## src/rtl/hazard_ctrl_pkg.sv

```systemverilog
// rtl/hazard_ctrl_pkg.sv - shared pipeline encodings for decode/execute hazard handling
package hazard_ctrl_pkg;

   typedef enum logic [1:0] {
      ST_RUN   = 2'd0,
      ST_STALL = 2'd1,
      ST_FLUSH = 2'd2
   } hz_state_t;

   localparam logic [1:0] RESULTSRC_LOAD = 2'b01;

   localparam logic [1:0] FWD_RF  = 2'b00;
   localparam logic [1:0] FWD_WB  = 2'b01;
   localparam logic [1:0] FWD_MEM = 2'b10;

   typedef struct packed {
      logic       valid;
      logic [4:0] rd;
      logic       regwrite;
      logic       is_load;
   } stage_t;

   function automatic logic is_load_code(input logic [1:0] resultsrc);
      return resultsrc == RESULTSRC_LOAD;
   endfunction

endpackage

```

## src/rtl/hazard_ctrl_fwd_mux.sv

```systemverilog
// rtl/hazard_ctrl_fwd_mux.sv - per-operand forward select, MEM result preferred over WB
module hazard_fwd_mux
   import hazard_ctrl_pkg::*;
(
   input  logic [4:0] i_rs,
   input  logic       i_mem_wr,
   input  logic [4:0] i_mem_rd,
   input  logic       i_wb_wr,
   input  logic [4:0] i_wb_rd,
   output logic [1:0] o_sel
);

   logic w_mem_hit;
   logic w_wb_hit;

   // x0 is hardwired zero, so a writer to it never supplies a value
   assign w_mem_hit = i_mem_wr && (i_mem_rd != 5'd0) && (i_mem_rd == i_rs);
   assign w_wb_hit  = i_wb_wr  && (i_wb_rd  != 5'd0) && (i_wb_rd  == i_rs);

   always_comb begin
      o_sel = FWD_RF;
      if (w_mem_hit)
         o_sel = FWD_MEM;
      else if (w_wb_hit)
         o_sel = FWD_WB;
   end

endmodule

```

## src/rtl/hazard_ctrl.sv

```systemverilog
// rtl/hazard_ctrl.sv - load-use stall, branch flush and operand forwarding control
module hazard_ctrl
   import hazard_ctrl_pkg::*;
(
   input  logic        clk,
   input  logic        rst,
   input  logic        id_valid,
   input  logic [4:0]  id_rs1,
   input  logic [4:0]  id_rs2,
   input  logic [4:0]  id_rd,
   input  logic        id_regwrite,
   input  logic [1:0]  id_resultsrc,
   input  logic        ex_pcsrc,
   output logic        stall_f,
   output logic        stall_d,
   output logic        flush_d,
   output logic        flush_e,
   output logic [1:0]  fwd_a,
   output logic [1:0]  fwd_b,
   output logic [15:0] stall_cnt
);

   hz_state_t   r_state;
   stage_t      r_ex;
   stage_t      r_mem;
   stage_t      r_wb;
   logic [4:0]  r_ex_rs1;
   logic [4:0]  r_ex_rs2;
   logic [15:0] r_stall_cnt;

   logic        w_load_use;
   logic        w_stall;
   logic        w_flush;
   logic        w_ex_load;
   logic [15:0] w_cnt_next;
   logic [1:0]  w_fwd_a;
   logic [1:0]  w_fwd_b;
   logic        w_unused;

   assign w_load_use = r_ex.valid && r_ex.is_load && r_ex.regwrite && (r_ex.rd != 5'd0)
                       && id_valid && ((r_ex.rd == id_rs1) || (r_ex.rd == id_rs2));

   // A redirect discards the decode instruction, so it overrides any load-use stall
   assign w_flush    = !rst && ex_pcsrc;
   assign w_stall    = !rst && !ex_pcsrc && (r_state == ST_RUN) && w_load_use;
   assign w_ex_load  = id_valid && !w_stall && !w_flush;
   assign w_cnt_next = (w_stall && (r_stall_cnt != 16'hFFFF)) ? r_stall_cnt + 16'd1 : r_stall_cnt;
   assign w_unused   = r_wb.is_load;

   always_ff @(posedge clk or posedge rst) begin
      if (rst) begin
         r_ex        <= '0;
         r_mem       <= '0;
         r_wb        <= '0;
         r_ex_rs1    <= 5'd0;
         r_ex_rs2    <= 5'd0;
         r_stall_cnt <= 16'd0;
      end else begin
         r_wb        <= r_mem;
         r_mem       <= r_ex;
         r_stall_cnt <= w_cnt_next;
         if (w_ex_load) begin
            r_ex.valid    <= 1'b1;
            r_ex.rd       <= id_rd;
            r_ex.regwrite <= id_regwrite;
            r_ex.is_load  <= is_load_code(id_resultsrc);
            r_ex_rs1      <= id_rs1;
            r_ex_rs2      <= id_rs2;
         end else begin
            r_ex     <= '0;
            r_ex_rs1 <= 5'd0;
            r_ex_rs2 <= 5'd0;
         end
      end
   end

   always_ff @(posedge clk or posedge rst) begin
      if (rst) begin
         r_state <= ST_RUN;
      end else begin
         case (r_state)
            ST_RUN: begin
               if (ex_pcsrc)
                  r_state <= ST_FLUSH;
               else if (w_load_use)
                  r_state <= ST_STALL;
            end
            default: r_state <= ST_RUN;
         endcase
      end
   end

   hazard_fwd_mux u_fwd_a (
      .i_rs     (r_ex_rs1),
      .i_mem_wr (r_mem.valid && r_mem.regwrite),
      .i_mem_rd (r_mem.rd),
      .i_wb_wr  (r_wb.valid && r_wb.regwrite),
      .i_wb_rd  (r_wb.rd),
      .o_sel    (w_fwd_a)
   );

   hazard_fwd_mux u_fwd_b (
      .i_rs     (r_ex_rs2),
      .i_mem_wr (r_mem.valid && r_mem.regwrite),
      .i_mem_rd (r_mem.rd),
      .i_wb_wr  (r_wb.valid && r_wb.regwrite),
      .i_wb_rd  (r_wb.rd),
      .o_sel    (w_fwd_b)
   );

   assign stall_f   = w_stall;
   assign stall_d   = w_stall;
   assign flush_d   = w_flush;
   assign flush_e   = w_flush || w_stall;
   assign fwd_a     = rst ? FWD_RF : w_fwd_a;
   assign fwd_b     = rst ? FWD_RF : w_fwd_b;
   assign stall_cnt = r_stall_cnt;

endmodule

```

## config.mk

```make
export PLATFORM = ihp-sg13g2
export DESIGN_NAME = hazard_ctrl
export DESIGN_NICKNAME = d
export VERILOG_FILES = /design/src/rtl/hazard_ctrl_pkg.sv /design/src/rtl/hazard_ctrl_fwd_mux.sv /design/src/rtl/hazard_ctrl.sv
export SDC_FILE = /design/constraint.sdc
export NUM_CORES = 1
export LEC_CHECK = 0
export BUFFER_PORTS_ARGS = -buffer_cell sg13g2_buf_4
export CAP_MARGIN = 0
export CORE_MARGIN = 20
export CORE_UTILIZATION = 57
export CTS_BUF_LIST = sg13g2_buf_8
export CTS_CLUSTER_SIZE = 6
export DETAILED_ROUTE_END_ITERATION = 8
export GPL_ROUTABILITY_DRIVEN = 0
export GPL_TIMING_DRIVEN = 0
export PLACE_DENSITY = 0.83
export SYNTH_ARGS = -nofsm -noshare
export SYNTH_HDL_FRONTEND = slang
export SYNTH_HIERARCHICAL = 1
export SYNTH_SLANG_ARGS = --single-unit
```

## constraint.sdc

```tcl
create_clock -name clk -period 1.6 [get_ports clk]
set_input_delay 0.16 -clock clk [delete_from_list [all_inputs] [get_ports clk]]
set_output_delay 0.16 -clock clk [all_outputs]
set_load 0.02 [all_outputs]
```

## ihp-sg13g2_excerpts/config.mk

```make
# From ihp-sg13g2/config.mk (excerpt)
# The design's config.mk overrides what is set with ?=.
export DONT_USE_CELLS += \
sg13g2_lgcp_1 \
sg13g2_sighold \
sg13g2_slgcp_1 \
sg13g2_dfrbp_2
export MIN_ROUTING_LAYER    ?= Metal2
export MAX_ROUTING_LAYER    ?= Metal5
```

## ihp-sg13g2_excerpts/tech.lef

```lef
# From ihp-sg13g2/lef/sg13g2_tech.lef (excerpt)
LAYER Metal1
  TYPE ROUTING ;
  DIRECTION HORIZONTAL ;
  PITCH 0.42 ;
  WIDTH 0.16 ;
END Metal1
LAYER Metal2
  TYPE ROUTING ;
  DIRECTION VERTICAL ;
  PITCH 0.48 ;
  WIDTH 0.20 ;
END Metal2
LAYER Metal3
  TYPE ROUTING ;
  DIRECTION HORIZONTAL ;
  PITCH 0.42 ;
  WIDTH 0.20 ;
END Metal3
LAYER Metal4
  TYPE ROUTING ;
  DIRECTION VERTICAL ;
  PITCH 0.48 ;
  WIDTH 0.20 ;
END Metal4
LAYER Metal5
  TYPE ROUTING ;
  DIRECTION HORIZONTAL ;
  PITCH 0.42 ;
  WIDTH 0.20 ;
END Metal5
# From ihp-sg13g2/lef/sg13g2_stdcell.lef (excerpt)
SITE CoreSite
  CLASS CORE ;
  SIZE 0.48 BY 3.78 ;
END CoreSite
```

## ihp-sg13g2_excerpts/setRC.tcl

```tcl
# From ihp-sg13g2/setRC.tcl (excerpt)
# Resistance in kohm and capacitance in pF, per um of wire. Final timing uses extracted values instead.
set_layer_rc -layer Metal2 -resistance 2.53519E-03 -capacitance 1.69121E-04
set_layer_rc -layer Metal3 -resistance 1.54329E-03 -capacitance 1.82832E-04
set_layer_rc -layer Metal4 -resistance 6.31424E-04 -capacitance 1.66454E-04
set_layer_rc -layer Metal5 -resistance 6.84051E-04 -capacitance 8.57431E-05
set_wire_rc -signal -resistance 2.07259E-03 -capacitance 1.73072E-04
set_wire_rc -clock -resistance 2.48603E-03 -capacitance 1.44812E-04
```

## ihp-sg13g2_excerpts/cells.lib

```liberty
/* An excerpt, not the whole library; the values are those that the flow read. It holds, for a
   selection of cell families, the type with the most total area after synthesis (run 1). Some cells
   of the worst setup path after synthesis (run 1) are included. Delay tables are given for some
   arcs of that path. The other tables are samples, cut to their first index points. Other cells,
   attributes and tables are omitted. */
/* ihp-sg13g2/lib/sg13g2_stdcell_typ_1p20V_25C.lib */
library (sg13g2_stdcell_typ_1p20V_25C) {
  delay_model : table_lookup;
  capacitive_load_unit (1,pf);
  leakage_power_unit : "1pW";
  time_unit : "1ns";
  voltage_unit : "1V";
  input_threshold_pct_fall : 50;
  input_threshold_pct_rise : 50;
  nom_temperature : 25;
  nom_voltage : 1.2;
  output_threshold_pct_fall : 50;
  output_threshold_pct_rise : 50;
  slew_lower_threshold_pct_fall : 20;
  slew_lower_threshold_pct_rise : 20;
  slew_upper_threshold_pct_fall : 80;
  slew_upper_threshold_pct_rise : 80;
  operating_conditions (sg13g2_stdcell_typ_1p20V_25C) {
    process : 1;
    temperature : 25;
    voltage : 1.2;
  }
  power_lut_template (POWER_7x7ds1) {
    variable_1 : input_transition_time;
    variable_2 : total_output_net_capacitance;
  }
  lu_table_template (TIMING_DELAY_7x7ds1) {
    variable_1 : input_net_transition;
    variable_2 : total_output_net_capacitance;
  }
  power_lut_template (passive_POWER_7x1ds1) {
    variable_1 : input_transition_time;
  }
  cell (sg13g2_buf_2) {
    area : 9.072;
    pin (X) {
      direction : "output";
      function : "A";
      timing () {
        related_pin : "A";
        timing_sense : positive_unate;
        timing_type : combinational;
        cell_fall (TIMING_DELAY_7x7ds1) {
          index_1 ("0.0186, 0.0966, 0.174, 0.3294, 0.6408, 1.263, 2.5074");
          index_2 ("0.001, 0.0468, 0.078, 0.1296, 0.216, 0.36, 0.6");
          values ( \
            "0.0610477, 0.122568, 0.157706, 0.215185, 0.311077, 0.470558, 0.736255", \
            "0.0973287, 0.160149, 0.195372, 0.252816, 0.348678, 0.508213, 0.773823", \
            "0.121182, 0.185907, 0.221283, 0.278717, 0.374545, 0.533945, 0.799671", \
            "0.154834, 0.224317, 0.259635, 0.317004, 0.4127, 0.572011, 0.837483", \
            "0.200369, 0.278554, 0.314848, 0.371552, 0.466412, 0.625818, 0.890958", \
            "0.25536, 0.348347, 0.386094, 0.442896, 0.537948, 0.696205, 0.961124", \
            "0.323575, 0.436744, 0.478766, 0.539276, 0.635419, 0.794093, 1.05872" \
          );
        }
      }
    }
    pin (A) {
      direction : "input";
      capacitance : 0.00261926;
      rise_capacitance : 0.002663;
      fall_capacitance : 0.00257552;
    }
  }
  cell (sg13g2_dfrbpq_1) {
    area : 48.9888;
    cell_leakage_power : 510.516;
    pin (Q) {
      direction : "output";
      function : "IQ";
    }
    pin (CLK) {
      direction : "input";
      capacitance : 0.00276968;
      rise_capacitance : 0.00296935;
      fall_capacitance : 0.00253673;
      internal_power () {
        rise_power (passive_POWER_7x1ds1) {
          index_1 ("0.0186, 0.0966");
          values ( \
            "0.0110468, 0.0106605" \
          );
        }
      }
    }
    pin (D) {
      direction : "input";
      capacitance : 0.00141962;
      rise_capacitance : 0.00140953;
      fall_capacitance : 0.00142972;
    }
    pin (RESET_B) {
      direction : "input";
      capacitance : 0.00508666;
      rise_capacitance : 0.00509659;
      fall_capacitance : 0.00507838;
    }
    ff (IQ,IQN) {
      clear : "RESET_B'";
      clocked_on : "CLK";
      next_state : "D";
    }
  }
  cell (sg13g2_inv_1) {
    area : 5.4432;
    cell_leakage_power : 63.0032;
    pin (Y) {
      direction : "output";
      function : "!(A)";
      timing () {
        related_pin : "A";
        timing_sense : negative_unate;
        timing_type : combinational;
        cell_rise (TIMING_DELAY_7x7ds1) {
          index_1 ("0.0186, 0.0966, 0.174, 0.3294, 0.6408, 1.263, 2.5074");
          index_2 ("0.001, 0.0234, 0.039, 0.0648, 0.108, 0.18, 0.3");
          values ( \
            "0.0205647, 0.0848969, 0.128137, 0.199515, 0.318905, 0.518173, 0.849492", \
            "0.0398334, 0.127379, 0.172342, 0.243951, 0.363448, 0.563548, 0.894211", \
            "0.0494593, 0.16103, 0.211237, 0.285953, 0.405855, 0.604919, 0.93662", \
            "0.06145, 0.213087, 0.276414, 0.363301, 0.491278, 0.693125, 1.02497", \
            "0.0755205, 0.288689, 0.374069, 0.487653, 0.64212, 0.86334, 1.20383", \
            "0.0904964, 0.386189, 0.508826, 0.663145, 0.869187, 1.1435, 1.52963", \
            "0.103076, 0.507299, 0.680755, 0.904929, 1.19043, 1.56201, 2.05537" \
          );
        }
      }
    }
    pin (A) {
      direction : "input";
      capacitance : 0.00286745;
      rise_capacitance : 0.0029192;
      fall_capacitance : 0.00281571;
    }
  }
  cell (sg13g2_nand2_1) {
    area : 7.2576;
    cell_leakage_power : 81.2456;
    pin (Y) {
      direction : "output";
      function : "!(A*B)";
    }
    pin (A) {
      direction : "input";
      capacitance : 0.00288593;
      rise_capacitance : 0.00292764;
      fall_capacitance : 0.00284422;
    }
    pin (B) {
      direction : "input";
      capacitance : 0.00297812;
      rise_capacitance : 0.00309603;
      fall_capacitance : 0.0028602;
    }
  }
  cell (sg13g2_nor2_1) {
    area : 7.2576;
    cell_leakage_power : 82.9235;
    pin (Y) {
      direction : "output";
      function : "!(A+B)";
    }
    pin (A) {
      direction : "input";
      capacitance : 0.00304068;
      rise_capacitance : 0.00301218;
      fall_capacitance : 0.00306918;
    }
    pin (B) {
      direction : "input";
      capacitance : 0.00291906;
      rise_capacitance : 0.00299277;
      fall_capacitance : 0.00284534;
    }
  }
  cell (sg13g2_xor2_1) {
    area : 14.5152;
    cell_leakage_power : 184.817;
    pin (X) {
      direction : "output";
      function : "(A^B)";
      internal_power () {
        related_pin : "B";
        rise_power (POWER_7x7ds1) {
          index_1 ("0.0186, 0.0966");
          index_2 ("0.001, 0.0234");
          values ( \
            "0.00742155, 0.00698425", \
            "0.00669373, 0.00663575" \
          );
        }
      }
    }
    pin (A) {
      direction : "input";
      capacitance : 0.00574527;
      rise_capacitance : 0.00581365;
      fall_capacitance : 0.00567688;
    }
    pin (B) {
      direction : "input";
      capacitance : 0.00513561;
      rise_capacitance : 0.00521677;
      fall_capacitance : 0.00505445;
    }
  }
}
```

* Word-level counts from Yosys, hierarchy flattened *
Index checks and enable logic that the tools add are counted.

storage, ports and cells
  flip-flop bits (word level) = 50
  input port bits = 22
  output and inout bits = 24
  word-level logic and storage cells = 66

operators by class
  $add $sub $neg = 1
  eq/ne operators = 9
  multiplexer cells = 12
  reductions and logical operators = 30

operators by type and width
  cell                     count
  $eq A5 B5 Y1             6
  $logic_and A1 B1 Y1      20
  $add A16 B1 Y16 const B  1
  $ne A16 B16 Y1 const B   1
  $reduce_bool A5 Y1       3
  $mux W2                  7
  $mux W5                  2
  $mux W8                  1
  $logic_not A1 Y1         4
  $ne A3 B3 Y1 const B     1
  $eq A2 B1 Y1 const B     1
  $logic_not A2 Y1         1
  $logic_or A1 B1 Y1       2
  $mux W1                  2

* Logic depth before layout (Yosys ltp) *
Gate-level depths: netlist (run 1).

  depth in word-level cells = 10
  mapped depth = 8
  mapped depth without buffers = 5

* By module *
The synthesis (run 1) kept the hierarchy.

modules (own cells, without submodules)
  module          instances  cells each  area an instance (sq um)  sequential area each (sq um)
  hazard_ctrl     1          193         3788.4                    2449.4
  hazard_fwd_mux  2          21          264.9                     0.0

* Worst setup path after synthesis (run 1) *
Ideal clock, no wire load.

  kind = input-to-output
  start point = input port rst
  end point = output port flush_e
  data arrival time = 1.301 ns
  data required time = 1.440 ns
  setup slack = 0.139 ns
  cell stages on the path = 3
  path buffers = 1
  cells stage by stage = buf_2 -> inv_1 -> and2_1

on the way
  cells in the longest elaborated chain, start to end = 5
  elaborated cells between the ends (all ways) = 6
  classes of those cells = 6 x reduce/logical

RTL lines
  what                              line                text
  start, declared                   hazard_ctrl.sv:6    input logic rst,
  $logic_not A1 Y1 (no line) *      -
  $logic_and A1 B1 Y1 (3 in a row)  hazard_ctrl.sv:45   assign w_stall = !rst && !ex_pcsrc && (r_state == ST_RUN) && w_load_use;
  $logic_or A1 B1 Y1 *              hazard_ctrl.sv:114  assign flush_e = w_flush || w_stall;
  end, declared                     hazard_ctrl.sv:17   output logic flush_e,

Mark *: on every way between the ends. The rest lies on a longest branch, timed or not.

* Worst setup path after layout (run 1) *
  start point = register r_ex[3] in the netlist's numbering
  end point = output port flush_e

on the way
  cells in the longest elaborated chain, start to end = 6
  elaborated cells between the ends (all ways) = 9
  classes of those cells = 2 x eq/ne; 7 x reduce/logical

RTL lines
  what                   line                text
  start, declared        hazard_ctrl.sv:24   stage_t r_ex;
  $reduce_bool A5 Y1     hazard_ctrl.sv:40   assign w_load_use = r_ex.valid && r_ex.is_load && r_ex.regwrite && (r_ex.rd != 5'd0)
  $logic_and A1 B1 Y1    hazard_ctrl.sv:40
  $logic_and A1 B1 Y1    hazard_ctrl.sv:41   && id_valid && ((r_ex.rd == id_rs1) || (r_ex.rd == id_rs2));
  $logic_and A1 B1 Y1 *  hazard_ctrl.sv:41
  $logic_and A1 B1 Y1 *  hazard_ctrl.sv:45
  $logic_or A1 B1 Y1 *   hazard_ctrl.sv:114

Marked as above.

* Cells and area after synthesis (run 1), for the excerpt's cell types *
instances and area
  cell type         count  area (sq um)
  dfrbpq_1          50     2449.4
  xor2_1            31     450.0
  nor2_1            23     166.9
  inv_1             28     152.4
  nand2_1           10     72.6
  buf_2             3      27.2
  other types (21)  90     999.7
  all cells         235    4318.2

* Slew, load and delay along the worst setup path after synthesis (run 1) *
Ideal clock, no wire load.

launch
  kind = input-to-output
  input arrival = 0.1600 ns

arc by arc
  cell type  timing arc  edge in and out  input slew (ns)  load (pF)  cell delay (ns)  output arrival (ns)
  buf_2      A -> X      fall -> fall     0.0000           0.0282     0.0887           0.2487
  inv_1      A -> Y      fall -> rise     0.0546           0.2574     0.7526           1.0013
  and2_1     A -> X      rise -> rise     1.0406           0.0200     0.2994           1.3007

end of the path
  data arrival time = 1.3007 ns
  data required time = 1.4400 ns
  setup slack = 0.1393 ns

==> reports/qor.yml, run 1 <==
status: "finished, final reports clean"
grt_use_metal2: 0.1768
syn_area_per_cell_sq_um: 18.38
via_count: 1811
syn-cell-area_sq_um: 4318
setup_violations: 0
grt_pass1_wl_mm: 11.98
viasPerCell: 5.768
overflow: 0
diodes: 0
grt-busiest-layer: "Metal2"
power_mw: 2.634
final_hold_viol_count: 0
instances_no_fill: 314
clkTransAtPathRegs_ns: 0.03
synth.net_count: 257
dr.pass1.iters: 4
antenna_left: 0
grt_pass1_vias: 1834
metal4_usage: 0
rows: 22
clock_sinks: 50
die_h_microns: 127.0
leakage_nw: 158.2
fmax_mhz: 653.3
synthFlopType: "dfrbpq_1"
antenna_found_initial: 0
setup_ws_ns: 0.06940
start_kind: "flip-flop"
cts_tree: "done"
max-vdd-ir-drop_mv: 9.362
hold_ws_ns: 0.1199
worstSkewPairLatency_ns: 0.17
cp.arrival_ns: 1.37
wirelength_mm: 7.528
cts_root_buf: "buf_8"
path_class: "reg2out"
p_per_area_nw_per_um2: 488.6
grt_max_degree: 9
finalMaxSlewViolations: 0
cts.path.max_buffers: 2
taps: 0
ctsHoldBuffers: 0
finalClockSkew_ns: 0.007080
yosysUniqueCellTypes: 27
io_buffers: 44
die-area_sq_um: 16140
start_util: 0.5977
drive_gt1_frac: 0.2389
hold_class: "in2reg"
syn-instance-count: 235
htreeDepth: 3
cp_max_fo: 8
seq_area_frac_synth: 0.5672
core_area_sq_um: 7225
pre_cts_slack_ns: -0.2168
dp_hpwl_mm: 5.797
post-route-drc-count: 0
grt_use_total: 0.06666
dp_cells: 293
ys_seq_elements: 50
slew_headroom: 0.8580
cts_buffers: 9
nNetsFinal: 332
fillCellCount: 287
avgRoutedWirePerCell_microns: 23.97
cap_viol_max_count: 0
synth_warnings: 5
final_cell_area_sq_um: 5391
post_dp_cell_area_sq_um: 5059
syn2layout_area_growth_pct: 24.83
ios: 46
end_kind: "output pin"
period_share: 0.9566
required_ns: 1.44
drv_fanout: 0
gr-usage-metal3: 0.09964
worstMarginPinSlew_ns: 0.3560
period_minus_slack_ns: 1.531
drtIter0Drc: 75
die_x_microns: 127.0
==> flip-flops by register name, summed over array words and instances (netlist names) <==
name / cells
r_mem: 7
r_ex: 8
r_ex_rs2: 5
r_ex_rs1: 5
r_state: 2
stall_cnt: 16
r_wb: 7
==> worst max-delay path, cell delays in order, from the launching register on <==
cell	delay (ns)
dfrbpq_2	0.20
xor2_1	0.11
nor3_1	0.12
a22oi_1	0.12
buf_4	0.12
buf_1	0.10
buf_4	0.12
o21ai_1	0.11
and2_1	0.12
buf_4	0.10
==> Yosys cell counts (all sizes together) (5+ instances only) <==
master  instances  area (sq um)
dfrbpq         50          2449
xor2           31         450.0
inv            28         152.4
nor2           23         166.9
nor3           21         219.5
nor4           13         174.2
nand2          10         72.58
buf             8         63.50
xnor2           8         116.1
and4            5         74.39
nand2b          5         45.36
nor2b           5         45.36
==> metrics by stage <==
stage | utilization | TNS [ns]
after floorplan | - | 0
after global placement | 0.6861 | -3.399
after detailed placement | 0.7002 | -1.626
after CTS | 0.7381 | 0
after global routing | 0.7461 | -0.009953
final | 0.7461 | 0
==> final timing paths <==
kind | slack [ns] | endpoint | start | cells past startpoint
hold reg to reg | 0.20 | r_wb[7]$_DFF_PP0_ | r_mem[7]$_DFF_PP0_ | 0
setup reg to reg | 0.13 | r_ex_rs1[0]$_DFF_PP0_ | r_ex[3]$_DFF_PP0_ | 10
hold / removal | 0.12 | r_ex[0]$_DFF_PP0_ | id_resultsrc[1] | 2
min in group asynchronous | 0.56 | r_wb[4]$_DFF_PP0_ | rst | 4
setup / recovery | 0.07 | flush_e | r_ex[3]$_DFF_PP0_ | 9
max in group asynchronous | 0.23 | r_ex[2]$_DFF_PP0_ | rst | 7
==> cells in the final DEF (no fill, tap or decap) <==
cell and count:
o21ai_1 4, buf_4 46, a21o_1 2, nand4_1 4, a21oi_1 3, dfrbpq_2 4, nand2_1 9, dfrbpq_1 46
nand3_1 4, and2_1 4, and4_1 4, nor2b_1 5, nor4_1 10, buf_2 5, inv_1 34, nand2b_1 5
nor4_2 3, nor2_1 23, or2_1 3, buf_8 9, xor2_1 31, nor3_1 15, mux2_1 1, buf_1 21
nand2_2 1, a22oi_1 1, or4_1 1, xnor2_1 8, nor3_2 6, and3_1 1, and4_2 1
==> kinds of logic after synthesis <==
| kind of cell | share of synthesized area |
|---|---|
| simple gates | 0.2244 |
| flops | 0.5672 |
| xor+xnor | 0.1311 |
| buf+inv | 0.05000 |
| compound gates | 0.02310 |
| mux | 0.004202 |
==> power breakdown <==
| group | switching [mW] | total, mW | internal (mW) |
|---|---|---|---|
| logic | 0.0809 | 0.164 | 0.0829 |
| clock network | 0.301 | 0.726 | 0.425 |
| registers | 0.0253 | 1.74 | 1.72 |
==> layer usage <==
metal	wire, microns	vias up
Metal2	4213	779
Metal5	30	-
Metal3	2958	62
Metal1	-	967
Metal4	326	3
==> cell type report <==
type / instances / area (sq um) / area share
flip-flops and latches: 50 / 2457 / 0.4557
clock buffers: 9 / 212.3 / 0.03938
clock inverters: 6 / 32.66 / 0.006059
repair buffers: 65 / 809.2 / 0.1501
multi-input cells: 149 / 1671 / 0.3100
plain buffers: 7 / 56.25 / 0.01043
inverters: 28 / 152.4 / 0.02827
==> timing repair <==
action / 4_1_cts / 5_1_grt
pin swaps: 1 / 3
cloned: 0 / 0
endpoints found under the setup margin: 11 / 12
resized for setup: 8 / 4
setup buffers: 1 / 6
Note: power is estimated with default switching activity, not from simulation.
==> run 2: changes to the inputs <==
Settings changed: CORE_ASPECT_RATIO from default to 0.6.
==> run 2 against run 1 <==
  * Core utilization rose by 0.75 points
  * Non-clock buffer count fell by 2
  * Setup slack improved by 0.0058 ns
  * Via count fell by 0.50%
  * Register-to-register slack improved by 0.02 ns
  * Die area rose by 1.4%
  * Final cell count fell by 0.64%
  * Fmax rose by 0.38%
  * Sequential power barely moved
  * First-iteration DRC count fell by 23%
  * Global-route usage rose by 0.17 points
  * Critical path depth rose by 1
  * Critical path type unchanged
  * Largest cell class unchanged
==> reports/qor.yml, run 2 (synthesized netlist as in run 1, its figures left out) <==
required_ns: 1.44
max-vdd-ir-drop_mv: 3.598
core_area_sq_um: 7187
via_count: 1802
rr_endpoint: "r_ex_rs2[0]$_DFF_PP0_"
start_util: 0.6009
path_class: "reg2out"
worstSkewPairLatency_ns: 0.18
grt_max_degree: 9
worstMarginPinSlew_ns: 0.3380
final_hold_viol_count: 0
hold_ws_ns: 0.1100
dp_cells: 292
drive_gt1_frac: 0.2500
cts_tree: "done"
clkTransAtPathRegs_ns: 0.03
final_cell_area_sq_um: 5416
cap_viol_max_count: 0
cp.arrival_ns: 1.36
nNetsFinal: 330
avgRoutedWirePerCell_microns: 25.13
rows: 17
overflow: 0
clock_sinks: 50
period_minus_slack_ns: 1.525
die_h_microns: 107.4
finalMaxSlewViolations: 0
end_kind: "output pin"
cp_max_fo: 8
antenna_left: 0
die_x_microns: 152.4
cts_buffers: 9
syn2layout_area_growth_pct: 25.42
fmax_mhz: 655.8
leakage_nw: 151.6
rrSetupSlack_ns: 0.15
setup_violations: 0
instances_no_fill: 312
holdCritStartpoint: "id_resultsrc[1]"
ctsHoldBuffers: 0
period_share: 0.9530
dp_hpwl_mm: 6.188
slew_headroom: 0.8652
post-route-drc-count: 0
status: "finished, final reports clean"
taps: 0
diodes: 0
drtIter0Drc: 58
antenna_found_initial: 0
ios: 46
largest_reg_flops: 16
final_cell_mix: "dfrbpq_1 (47), buf_4 (46), inv_1 (34)"
viasPerCell: 5.776
pre_cts_slack_ns: -0.1966
cts_root_buf: "buf_8"
post_dp_cell_area_sq_um: 5051
dr.pass1.iters: 4
utilization: 0.7536
grt_pass1_wl_mm: 12.30
grt_pass1_vias: 1896
rsz0062_at_grt: "no"
p_per_area_nw_per_um2: 489.7
hold-path-endpoint: "r_ex[0]$_DFF_PP0_"
holdPathStages: 2
timing.rr.start: "r_state[0]$_DFFE_PP0P_"
finalClockSkew_ns: 0.004303
setup_ws_ns: 0.07521
htreeDepth: 3
r2r_cells: 9
io_buffers: 44
hold_class: "in2reg"
drv_fanout: 0
cts.path.max_buffers: 2
grt_use_total: 0.06832
wirelength_mm: 7.841
start_kind: "flip-flop"
die-area_sq_um: 16370
final_common_cell: "dfrbpq_1"
## run 2: worst max-delay path: stages, from the launching register on
cell,delay [ns]
dfrbpq_1,0.21
xor2_1,0.12
nor3_2,0.11
a22oi_1,0.08
buf_2,0.09
buf_4,0.10
buf_8,0.09
buf_8,0.08
o21ai_1,0.10
and2_1,0.11
buf_4,0.10
## run 2: per-layer routing
| layer | up-vias | global-route usage | wire length, microns |
|---|---|---|---|
| Metal4 | 0 | 0 | 119 |
| Metal1 | 962 | - | - |
| Metal3 | 31 | 0.1178 | 3855 |
| Metal2 | 809 | 0.1606 | 3866 |
| Metal5 | - | 0.0008582 | 0 |
## run 2: cell type report
cell class | count | area [sq um]
Clock inverter | 6 | 32.66
Timing Repair Buffer | 62 | 803.8
Fill cell | 287 | 1771
Sequential cell | 50 | 2455
Clock buffer | 9 | 212.3
Multi-Input combinational cell | 149 | 1678
Inverter | 28 | 152.4
Buffer | 8 | 81.65
## run 2: worst max-delay path by stage
stage                       from               endpoint  slack [ns]  cells after the start
4_1_cts        r_ex[2]$_DFF_PP0_                flush_e      0.0004                     10
5_1_grt        r_ex[4]$_DFF_PP0_                flush_e       0.009                     10
3_3_place_gp                 rst                flush_e       -0.19                      4
6_report       r_ex[2]$_DFF_PP0_                flush_e        0.08                     10
3_5_place_dp                 rst  r_ex_rs2[0]$_DFF_PP0_       -0.20                     11
2_1_floorplan                rst                flush_e        0.14                      3
## run 2: timing repair
action,in CTS,in global routing
setup buffers,0,5
resized for setup,13,4
pin swaps,2,3
setup endpoints to repair,11,13
## run 2: power by group
| group | switching (mW) | internal (mW) |
|---|---|---|
| Clock | 0.313 | 0.425 |
| Combinational | 0.0823 | 0.0870 |
| Sequential | 0.0263 | 1.72 |
| Total | 0.422 | 2.23 |
## run 2: metrics by stage
| stage | setup TNS (ns) | total power, mW |
|---|---|---|
| after detailed placement | -1.567 | 1.915 |
| after global routing | 0 | 2.729 |
| after global placement | -4.601 | 1.903 |
| after floorplan | 0 | 1.845 |
| final | 0 | 2.652 |
| after CTS | 0 | 2.655 |
==> run 3: changes to the inputs <==
Settings changed: BUFFER_PORTS_ARGS -buffer_cell sg13g2_buf_4 to default, CORE_UTILIZATION 57 to 58, DONT_BUFFER_PORTS from default to 1, PLACE_DENSITY 0.83 to 0.77.
==> run 3 against run 2 <==
  * Largest power group unchanged
  * Combinational power is 18% lower
  * Fmax increased by 1.8%
  * Sequential power hardly changed
==> reports/qor.yml, run 3 (synthesized netlist as in run 1, its figures left out) <==
grt_use_total: 0.06810
hold_class: "in2reg"
start_kind: "flip-flop"
core_area_sq_um: 6706
diodes: 0
syn2layout_area_growth_pct: 11.76
cts_root_buf: "buf_8"
leakage_nw: 144.4
max-vdd-ir-drop_mv: 3.672
sw_frac_of_total: 0.1512
crit_buf_inv: 4
htreeDepth: 3
comb_power_share: 0.053
via_count: 1665
cts_tree: "done"
final_common_cell: "dfrbpq_1"
dr.pass1.iters: 4
die-area_sq_um: 16170
clock_sinks: 50
cpLargestDelayFamily: "buffers and inverters"
finalClockSkew_ns: 0.001528
fmax_mhz: 667.9
pwr-share-seq: 0.671
cts.path.max_buffers: 2
avgRoutedWirePerCell_microns: 28.15
period_minus_slack_ns: 1.497
utilization: 0.7197
critPathSlowestCell: "dfrbpq_2"
io_buffers: 0
overflow: 0
rsz0062_at_grt: "no"
largest_reg_flops: 16
drv_fanout: 0
setup_violations: 0
post-route-drc-count: 0
period_share: 0.9358
ctsHoldBuffers: 0
finalMaxSlewViolations: 0
power.share.clock: 0.276
start_util: 0.6439
worstSkewPairLatency_ns: 0.17
ios: 46
cp_max_fo: 8
intPower_mw: 2.209
dp_hpwl_mm: 6.047
rrSetupSlack_ns: 0.11
cp.arrival_ns: 1.34
clkTransAtPathRegs_ns: 0.03
die_h_microns: 106.8
worstMarginPinSlew_ns: 0.3533
fillCellCount: 301
final_cell_mix: "dfrbpq_1 (46), inv_1 (34), xor2_1 (31)"
crit_top_cell: "buf_8"
cts_buffers: 9
rows: 16
hold_ws_ns: 0.04544
p_switching_mw: 0.3934
final_hold_viol_count: 0
antenna_left: 0
grt_max_degree: 9
cap_viol_max_count: 0
grt_pass1_vias: 1779
wirelength_mm: 7.657
drtIter0Drc: 70
cpPeakStageDelay_ns: 0.20
drive_gt1_frac: 0.1360
crit_path_cell_trace: "xor2_1 -> nor3_2 -> a22oi_1 -> buf_8 -> buf_8 -> buf_8 -> nor3_2 -> buf_2"
antenna_found_initial: 0
status: "finished, final reports clean"
slew_headroom: 0.8591
viasPerCell: 6.121
end_kind: "output pin"
path_class: "reg2out"
required_ns: 1.44
die_x_microns: 151.4
grt_pass1_wl_mm: 11.89
nNetsFinal: 290
p_per_area_nw_per_um2: 539.2
taps: 0
==> run 3: changes by cell type in the layout (fill, tap and decap cells not counted), sizes merged <==
cell | previous run | this run
buf | 79 | 39
==> run 3: worst paths after layout <==
kind / from / end / cells after the start
max in group asynchronous: rst / stall_cnt[14]$_DFFE_PP0P_ / 6
worst min register to register: r_ex[7]$_DFF_PP0_ / r_mem[7]$_DFF_PP0_ / 0
min in group asynchronous: rst / r_mem[5]$_DFF_PP0_ / 4
worst max register to register: r_ex[6]$_DFF_PP0_ / r_ex_rs2[3]$_DFF_PP0_ / 11
worst max-delay path: r_ex[6]$_DFF_PP0_ / stall_f / 8
worst min-delay path: id_resultsrc[1] / r_ex[0]$_DFF_PP0_ / 1
==> run 3: final cells by class <==
class                           count  area (sq um)  area share
Clock inverter                      6         32.66    0.006767
Multi-Input combinational cell    149          1678      0.3477
Timing Repair Buffer               23         219.5     0.04549
Inverter                           28         152.4     0.03158
Sequential cell                    50          2457      0.5090
Buffer                              7         74.39     0.01541
Clock buffer                        9         212.3     0.04399
==> run 3: stage by stage <==
step | power (mW) | std cells | area, sq um | setup TNS (ns) | setup WS, ns
after floorplan | 1.845 | 235 | 4318 | 0 | 0.1393
after global placement | 1.871 | 235 | 4318 | -3.758 | -0.1376
after detailed placement | 1.882 | 248 | 4413 | -2.049 | -0.3025
after CTS | 2.613 | 267 | 4765 | 0 | 0.01170
after global routing | 2.680 | 272 | 4826 | 0 | 0.001199
final | 2.602 | 272 | 4826 | 0 | 0.1028
==> run 3: what timing repair did <==
item	in CTS	in global routing
endpoints found under the setup margin	12	10
resized for setup	17	4
pin swaps	2	4
setup buffers	4	6
==> run 3: layer usage <==
| layer | up-vias | wire, microns | global-route usage |
|---|---|---|---|
| Metal1 | 881 | - | - |
| Metal2 | 757 | 3547 | 0.1456 |
| Metal3 | 27 | 4044 | 0.1286 |
| Metal4 | 0 | 65 | 0 |
| Metal5 | - | 0 | 0 |
==> run 3: power by group through the flow <==
stage	Sequential [mW]	Combinational (mW)	Clock [mW]
6_report	1.75	0.139	0.717
5_1_grt	1.75	0.153	0.778
4_1_cts	1.75	0.132	0.734
3_5_place_dp	1.76	0.123	0
3_3_place_gp	1.76	0.110	0
2_1_floorplan	1.75	0.0933	0
